`src/rtl/mips_cpu_ctrl_pkg.sv`:
```
// mips_cpu_ctrl_pkg: shared state encoding and halt address for the multicycle sequencer
package mips_cpu_ctrl_pkg;
    typedef enum logic [2:0] {S_IDLE, S_FETCH, S_EXEC, S_MEM, S_HALT} ctrl_state_t;
    localparam logic [31:0] HALT_ADDR = 32'h0000_0000;
endpackage

```
`src/rtl/mips_wait_watchdog.sv`:
```
// mips_wait_watchdog: counts consecutive waitrequest cycles of one memory access
//   clk, reset (sync, active-low) ; clear: restart count ; stall: waitrequest seen
//   timeout: stall persists after MAX_WAIT counted stall cycles
module mips_wait_watchdog import mips_cpu_ctrl_pkg::*; #(
    parameter int MAX_WAIT = 255,
    parameter int WAIT_W   = 8
) (
    input  logic clk,
    input  logic reset,
    input  logic clear,
    input  logic stall,
    output logic timeout
);
    localparam logic [WAIT_W-1:0] LIMIT = WAIT_W'(MAX_WAIT);
    logic [WAIT_W-1:0] cnt;
    always_ff @(posedge clk)
        if (!reset || clear) cnt <= '0;
        else if (stall && cnt != LIMIT) cnt <= cnt + 1'b1;
    // exactly MAX_WAIT stall cycles are tolerated; the next one still stalled trips
    assign timeout = stall && cnt == LIMIT;
endmodule

```
`src/rtl/mips_cpu_seq_ctrl.sv`:
```
// mips_cpu_seq_ctrl: multicycle fetch/exec/mem sequencer with single-commit gating
//   clk, reset (sync, active-low)
//   instr_read/instr_waitrequest : instruction memory handshake
//   mem_read/mem_write           : decoded load/store of current instruction
//   data_read/data_write/data_waitrequest : data memory handshake
//   branch_taken/target_address  : redirect info, used to detect jump-to-0 halt
//   regwrite_in -> regwrite      : register write gated by commit
//   clk_enable : commit pulse ; active : running ; fault : sticky error
//   instr_count : committed instructions
module mips_cpu_seq_ctrl import mips_cpu_ctrl_pkg::*; #(
    parameter int MAX_WAIT = 255,
    parameter int WAIT_W   = 8
) (
    input  logic        clk,
    input  logic        reset,
    output logic        instr_read,
    input  logic        instr_waitrequest,
    input  logic        mem_read,
    input  logic        mem_write,
    output logic        data_read,
    output logic        data_write,
    input  logic        data_waitrequest,
    input  logic        branch_taken,
    input  logic [31:0] target_address,
    input  logic        regwrite_in,
    output logic        regwrite,
    output logic        clk_enable,
    output logic        active,
    output logic        fault,
    output logic [31:0] instr_count
);
    ctrl_state_t state, next_state;
    logic halt_pending, commit, illegal, stall, timeout, wd_clear;
    always_comb begin
        illegal = state == S_EXEC && mem_read && mem_write;
        // gated by reset so an access accepted during the reset cycle never commits
        commit = reset && ((state == S_EXEC && !mem_read && !mem_write) ||
                           (state == S_MEM && !data_waitrequest));
        stall = (state == S_FETCH && instr_waitrequest) || (state == S_MEM && data_waitrequest);
        case (state)
            S_IDLE:  next_state = S_FETCH;
            S_FETCH: next_state = timeout ? S_HALT : instr_waitrequest ? S_FETCH : S_EXEC;
            S_EXEC:  next_state = illegal ? S_HALT : (mem_read || mem_write) ? S_MEM :
                                  halt_pending ? S_HALT : S_FETCH;
            S_MEM:   next_state = timeout ? S_HALT : data_waitrequest ? S_MEM :
                                  halt_pending ? S_HALT : S_FETCH;
            default: next_state = S_HALT;
        endcase
        wd_clear = next_state != state && (next_state == S_FETCH || next_state == S_MEM);
    end
    mips_wait_watchdog #(.MAX_WAIT(MAX_WAIT), .WAIT_W(WAIT_W)) u_wd (
        .clk(clk), .reset(reset), .clear(wd_clear), .stall(stall), .timeout(timeout)
    );
    always_ff @(posedge clk)
        if (!reset) begin
            state        <= S_IDLE;
            halt_pending <= 1'b0;
            fault        <= 1'b0;
            instr_count  <= '0;
            data_read    <= 1'b0;
            data_write   <= 1'b0;
        end else begin
            state <= next_state;
            fault <= fault | illegal | timeout;
            if (commit) begin
                instr_count  <= instr_count + 32'd1;
                // a pending halt wins: the delay slot just committed, even if it jumps to 0 itself
                halt_pending <= !halt_pending && branch_taken && target_address == HALT_ADDR;
            end
            // requests latch on entry to S_MEM and stay frozen until the access is accepted
            data_read  <= next_state == S_MEM && (state == S_MEM ? data_read : mem_read);
            data_write <= next_state == S_MEM && (state == S_MEM ? data_write : mem_write);
        end
    assign instr_read = state == S_FETCH;
    assign active     = state == S_FETCH || state == S_EXEC || state == S_MEM;
    assign clk_enable = commit;
    assign regwrite   = regwrite_in & commit;
endmodule

```
`config.mk`:
```
export PLATFORM = ihp-sg13g2
export DESIGN_NAME = mips_cpu_seq_ctrl
export DESIGN_NICKNAME = d
export VERILOG_FILES = /design/src/rtl/mips_cpu_ctrl_pkg.sv /design/src/rtl/mips_wait_watchdog.sv /design/src/rtl/mips_cpu_seq_ctrl.sv
export SDC_FILE = /design/constraint.sdc
export NUM_CORES = 1
export LEC_CHECK = 0
export BUFFER_PORTS_ARGS = -buffer_cell sg13g2_buf_2
export CORE_AREA = 35 35 101 169
export CTS_CLUSTER_SIZE = 8
export DETAILED_ROUTE_END_ITERATION = 8
export DIE_AREA = 0 0 136 204
export GPL_TIMING_DRIVEN = 0
export PLACE_DENSITY = 0.88
export SYNTH_ARGS = -nofsm -noshare
export SYNTH_HDL_FRONTEND = slang
export SYNTH_HIERARCHICAL = 1
export SYNTH_SLANG_ARGS = --single-unit
export TNS_END_PERCENT = 1
```
`constraint.sdc`:
```
create_clock -name clk -period 2.95 [get_ports clk]
set_clock_uncertainty 0.05 [all_clocks]
set_input_delay 0.1475 -clock clk [delete_from_list [all_inputs] [get_ports clk]]
set_output_delay 0.1475 -clock clk [all_outputs]
set_load 0.01 [all_outputs]
```
==> impl_metrics.tcl, run 1 <==
set metrics [dict create \
    status "completed" \
    core-area_mm2 0.00845 \
    fill_cells 424 \
    diodes 0 \
    vias 2549 \
    area_growth_pct 25.6 \
    whs_path_depth 3 \
    clock_latency_ps 230 \
    drv_cap 0 \
    ios 79 \
    synth_cells 297 \
    switching_share_pct 15.4 \
    period_minus_slack_ps 2420 \
    power.density_mw_per_mm2 195 \
    cts-root-buf "buf_4" \
    top_layer "Metal4" \
    combinationalPowerShare_pct 5.8 \
    min_to "data_read" \
    path_clk_slew_ps 50 \
    grt_pass1_vias 2353 \
    syn-cell-area_mm2 0.00485 \
    hold_path.class "input port to register" \
    antenna_found_initial 0 \
    r2r_slack_ps 530 \
    drt_iter0_drc 187 \
    wl_metal3_um 3740 \
    drv_fanout 0 \
    die-area_mm2 0.0277 \
    fin_setup_tns_ps 0 \
    dp_hpwl_um 9990 \
    setup_viol 0 \
    h-tree-depth 3 \
    num-nets-final 481 \
    worst_pin_slew_ps 285 \
    synth_top_area_share_pct 47.5 \
    p_clk_share_pct 21.3 \
    wl_metal4_um 468 \
    ctsLongestPathBuffers 2 \
    num_rows 34 \
    critical_path_arrival_ps 2490 \
    hold_path_startpoint "mem_read" \
    finalHoldViolCount 0 \
    critical_path_class "register to register" \
    synth.area.top_cells "dfrbpq_1, nor2_1, a21oi_1, nand4_1, xnor2_1" \
    ys_ff_latch 47 \
    die_w_um 136 \
    yosysWarningCount 4 \
    relSlewSlack_pct 88.6 \
    grt_max_degree 9 \
    finalMaxSlewViolations 0 \
    vias_per_cell 5.79 \
    worst_ep_required_time_ps 3020 \
    start_util_pct 57.3 \
    syn_area_per_cell_um2 16.3 \
    gr-total-overflow 0 \
    place_congestion 0.516 \
    leakage_nw 172 \
    intPower_mw 1.01 \
    drt-pass1-iter-count 4 \
    numClockSinks 47 \
    period_share_pct 82.0 \
    rr_endpoint "u_wd/cnt[6]" \
    cts-resized-gates 0 \
    synth_seq_area_share_pct 47.5 \
    track_usage_pct 5.93 \
    r2r_cells 15 \
    r2r_start "state[0]" \
    cts_tree "done" \
    post_drt_wl_per_cell_um 27.1 \
    drc 0 \
    end_kind "register" \
    synth_largest_area_cell "dfrbpq_1" \
    final_util_pct 72.0 \
    drive_above_1_share_pct 23.2 \
    start_kind "register" \
    seq_power_share_pct 72.9 \
    p_switching_mw 0.183 \
    ir_worst_vdd_mv 2.46 \
    cts_hold_buf 0 \
    metal2Wirelength_um 7720 \
    rsz0062_at_grt "false" \
    cts_buffers 9 \
    grt_pass1_wl_um 17300 \
    fp.dieH_um 204 \
    port-buffer-count 78 \
    fmax_mhz 413 \
    ant_nets 0 \
    postCtsSetupBuffers 0 \
    nWellTaps 0 \
    routed_wl_um 11900 \
    path_max_fanout 8 \
    yosysUniqueCellTypes 32 \
]
## per-stage QoR
step | hold slack (ps) | instances | area [um^2] | setup WS (ps) | total power, mW
finish | 78.8 | 440 | 6090 | 531 | 1.19
detailed placement | 260 | 430 | 5950 | 573 | 0.945
CTS | 66.2 | 440 | 6090 | 557 | 1.19
global placement | 256 | 420 | 5880 | 773 | 0.940
global route | 58.8 | 440 | 6090 | 333 | 1.23
floorplan | 217 | 342 | 5170 | 1020 | 0.911
## flip-flops by register name, indices dropped and copies added (netlist names)
| signal | cells |
|---|---|
| fault | 1 |
| data_write | 1 |
| u_wd/cnt | 8 |
| halt_pending | 1 |
| state | 3 |
| instr_count | 32 |
| data_read | 1 |
## cell usage in the layout (no fill, tap or decap), drive strengths merged, types with 14 or more instances in the layout
master,Yosys,final
nor2,31,31
nand3,15,15
nor4,16,16
o21ai,16,16
a21oi,24,24
dfrbpq,47,47
inv,13,14
buf,13,110
nand2,17,17
tiehi,2,47
nand4,17,17
## how the worst max path moves through the flow
stage                     startpoint     endpoint  depth (start not counted)
final                       state[0]  u_wd/cnt[6]                         15
after global routing        state[0]  u_wd/cnt[5]                         15
after CTS                   state[0]  u_wd/cnt[6]                         15
after detailed placement    state[0]  u_wd/cnt[1]                         15
after global placement      state[0]  u_wd/cnt[5]                         14
after floorplan             state[0]  u_wd/cnt[4]                         14
## synthesized netlist by cell type (all sizes together)
| cell | instances |
|---|---|
| and3 | 6 |
| xnor2 | 12 |
| nor3 | 12 |
| a21o | 2 |
| or4 | 1 |
| dfrbpq | 47 |
| and4 | 7 |
| nor2 | 31 |
| o21ai | 16 |
| nand2b | 3 |
| inv | 13 |
| nand3b | 2 |
| nor2b | 2 |
| nand2 | 17 |
| a21oi | 24 |
| a221oi | 4 |
| or3 | 12 |
| xor2 | 10 |
| and2 | 12 |
| or2 | 1 |
| nand3 | 15 |
| nor4 | 16 |
| nand4 | 17 |
| buf | 13 |
| tiehi | 2 |
## layout make-up
type                            count  area [um^2]  area share [%]
Buffer                             13          138            2.26
Clock buffer                        9          131            2.15
Clock inverter                      1         5.44          0.0894
Inverter                           13         70.8            1.16
Multi-Input combinational cell    222         2320            38.1
Sequential cell                    47         2300            37.8
Tie cell                           47          341            5.60
Timing Repair Buffer               88          780            12.8
## routing by layer
layer | track usage, % | vias to the layer above
Metal3 | 6.58 | 64
Metal4 | 0 | 0
Metal2 | 18.3 | 1142
Metal1 | - | 1343
Metal5 | 0 | -
## critical path, cell delays in order, from the launching register on
cell and delay [ps]:
dfrbpq_1 180, buf_4 90, buf_1 150, inv_1 120, nor3_1 230, nand2_1 120
o21ai_1 120, and3_1 190, buf_8 90, and3_1 180, nor3_1 60, o21ai_1 240
a221oi_1 150, nor2b_1 100, nand2b_1 160, nor3_1 80
## power by group through the flow
| stage | sequential [mW] | combinational, mW | clock, mW |
|---|---|---|---|
| global placement | 0.878 | 0.0628 | 0 |
| floorplan | 0.877 | 0.0338 | 0 |
| detailed placement | 0.878 | 0.0673 | 0 |
| global route | 0.865 | 0.0758 | 0.286 |
| finish | 0.866 | 0.0689 | 0.253 |
| CTS | 0.865 | 0.0677 | 0.260 |
## logic make-up after synthesis
group           synth area share, %
compound gates                 9.32
buf+inv                        4.31
simple gates                   32.0
xor+xnor                       6.59
flops                          47.5
other cells                   0.300
No activity file was read; power rests on OpenSTA's default activity.
==> run 2, diff against run 1 <==
- CORE_AREA: 35 35 101 169 -> 35 35 108 182
- DIE_AREA: 0 0 136 204 -> 0 0 143 217
- PLACE_DENSITY: 0.88 -> 0.77
- clock period: 2.95 -> 2.1 ns (I/O delays scaled with it)
==> run 2 against run 1 <==
Sequential power up 41%. Worst setup slack worse by 440 ps. Via count down 0.75%. Cell area up 2.5%. Critical endpoint is now u_wd/cnt[4]. Die area up 12%. Non-clock buffer count up 6. Combinational power up 51%. Maximum frequency up 20%. Wire length up 2.9%. First-iteration DRC count down 35%.
==> impl_metrics.tcl, run 2 (same netlist as run 1, synthesis figures left out) <==
set metrics [dict create \
    routed_wl_um 12300 \
    period_minus_slack_ps 2010 \
    critical_path_class "register to register" \
    nWellTaps 0 \
    start_kind "register" \
    grt_util_metal3_pct 6.42 \
    die-area_mm2 0.0310 \
    period_share_pct 95.6 \
    critPathTopFamily "simple AND/OR/NAND/NOR gates" \
    cp_common_cell "buf_4" \
    stdcell_area_mm2 0.00624 \
    status "completed" \
    grt_pass1_wl_um 18200 \
    cts-root-buf "buf_8" \
    drv_cap 0 \
    dp_hpwl_um 10300 \
    core-area_mm2 0.0105 \
    drive_above_1_share_pct 24.4 \
    ant_nets 0 \
    grt_max_degree 9 \
    num_rows 38 \
    fmax_mhz 498 \
    h-tree-depth 3 \
    slowest_delay_ps 180 \
    grt.busiest_layer "Metal2" \
    vias 2530 \
    track_usage_pct 5.42 \
    num-nets-final 487 \
    path_buf_inv 5 \
    drv_fanout 0 \
    vias_per_cell 5.67 \
    cpMaxStageDelayCell "and3_2" \
    ios 79 \
    finalHoldViolCount 0 \
    relSlewSlack_pct 87.9 \
    diodes 0 \
    top_regs "instr_count: 32 flops, u_wd/cnt: 8 flops, state: 3 flops" \
    place_congestion 0.514 \
    die_w_um 143 \
    cts_tree "done" \
    placed_area_mm2 0.00595 \
    antenna_found_initial 0 \
    worst_pin_slew_ps 303 \
    leakage_nw 293 \
    grt_pass1_vias 2488 \
    finalMaxSlewViolations 0 \
    hold_path.class "input port to register" \
    use_metal2_pct 16.2 \
    area_growth_pct 28.8 \
    largest_reg_flops 32 \
    worst_ep_required_time_ps 2080 \
    port-buffer-count 78 \
    gr-total-overflow 0 \
    final_common_cell "buf_2" \
    critical_path_arrival_ps 1980 \
    drt_iter0_drc 121 \
    path_cells "buf_4, buf_2, inv_2, nor3_2, nand2_1, o21ai_1, and3_1, buf_8, and3_2, or2_1, a221oi_1, nor2b_1, nand2b_1, buf_4, nor3_1" \
    post_drt_wl_per_cell_um 27.5 \
    fp.dieH_um 217 \
    end_kind "register" \
    mostFrequentLayoutCells "buf_2, dfrbpq_1, tiehi" \
    power.density_mw_per_mm2 299 \
    top_register "instr_count" \
    start_util_pct 46.2 \
    path_clk_slew_ps 30 \
    cts_buffers 9 \
    clock_latency_ps 170 \
    ctsLongestPathBuffers 2 \
    setup_viol 0 \
    final_util_pct 59.5 \
    gr-usage-metal4_pct 0.0285 \
    ir_worst_vdd_mv 3.57 \
    path_max_fanout 8 \
    numClockSinks 47 \
    drc 0 \
    drt-pass1-iter-count 4 \
]
## run 2: changes by cell type in the layout (fill, tap and decap cells not counted), sizes merged
cell and delta:
buf +6
## run 2: timing repair
| action | 4_1_cts | 5_1_grt |
|---|---|---|
| hold buffers | 0 | 0 |
| endpoints found under the setup margin | 8 | 8 |
| resized for setup | 2 | 4 |
| pin swaps | 2 | 2 |
| setup buffers | 4 | 2 |
## run 2: final cells by class
class / count / area (um^2)
Fill cell: 576 / 4240
Timing Repair Buffer: 94 / 833
Clock buffer: 9 / 212
Buffer: 13 / 138
Tie cell: 47 / 341
Inverter: 13 / 72.6
Clock inverter: 1 / 5.44
Multi-Input combinational cell: 222 / 2340
Sequential cell: 47 / 2300
## run 2: worst min-delay path, cell delays in order
cell and delay (ps):
buf_2 80, a21oi_1 70, nor3_1 30
## run 2: worst paths after layout
path / startpoint / to / slack (ps) / cells after the start
worst max-delay path: state[0] / u_wd/cnt[4] / 90 / 15
worst min register to register: u_wd/cnt[7] / u_wd/cnt[7] / 270 / 2
worst min-delay path: mem_read / data_read / 110 / 3
worst max register to register: state[0] / u_wd/cnt[4] / 90 / 15
## run 2: through the flow
step / total power, mW / std cells / setup WS [ps] / hold WS, ps / TNS, ps
5_1_grt: 1.92 / 446 / -2.47 / 114 / -5.18
3_5_place_dp: 1.33 / 430 / -312 / 265 / -2250
3_3_place_gp: 1.32 / 420 / -106 / 256 / -640
2_1_floorplan: 1.28 / 342 / 170 / 174 / 0
4_1_cts: 1.87 / 444 / 20.6 / 92.8 / 0
6_report: 1.87 / 446 / 91.9 / 107 / 0
## run 2: where the power goes
group          internal, mW  switching [mW]
logic                0.0448          0.0589
registers              1.22         0.00360
clock network         0.316           0.224
## run 2: layer usage
metal   part of all wire [%]  wire length [um]
Metal5                     0                 0
Metal4                   2.6               322
Metal3                    32              3900
Metal2                    66              8050
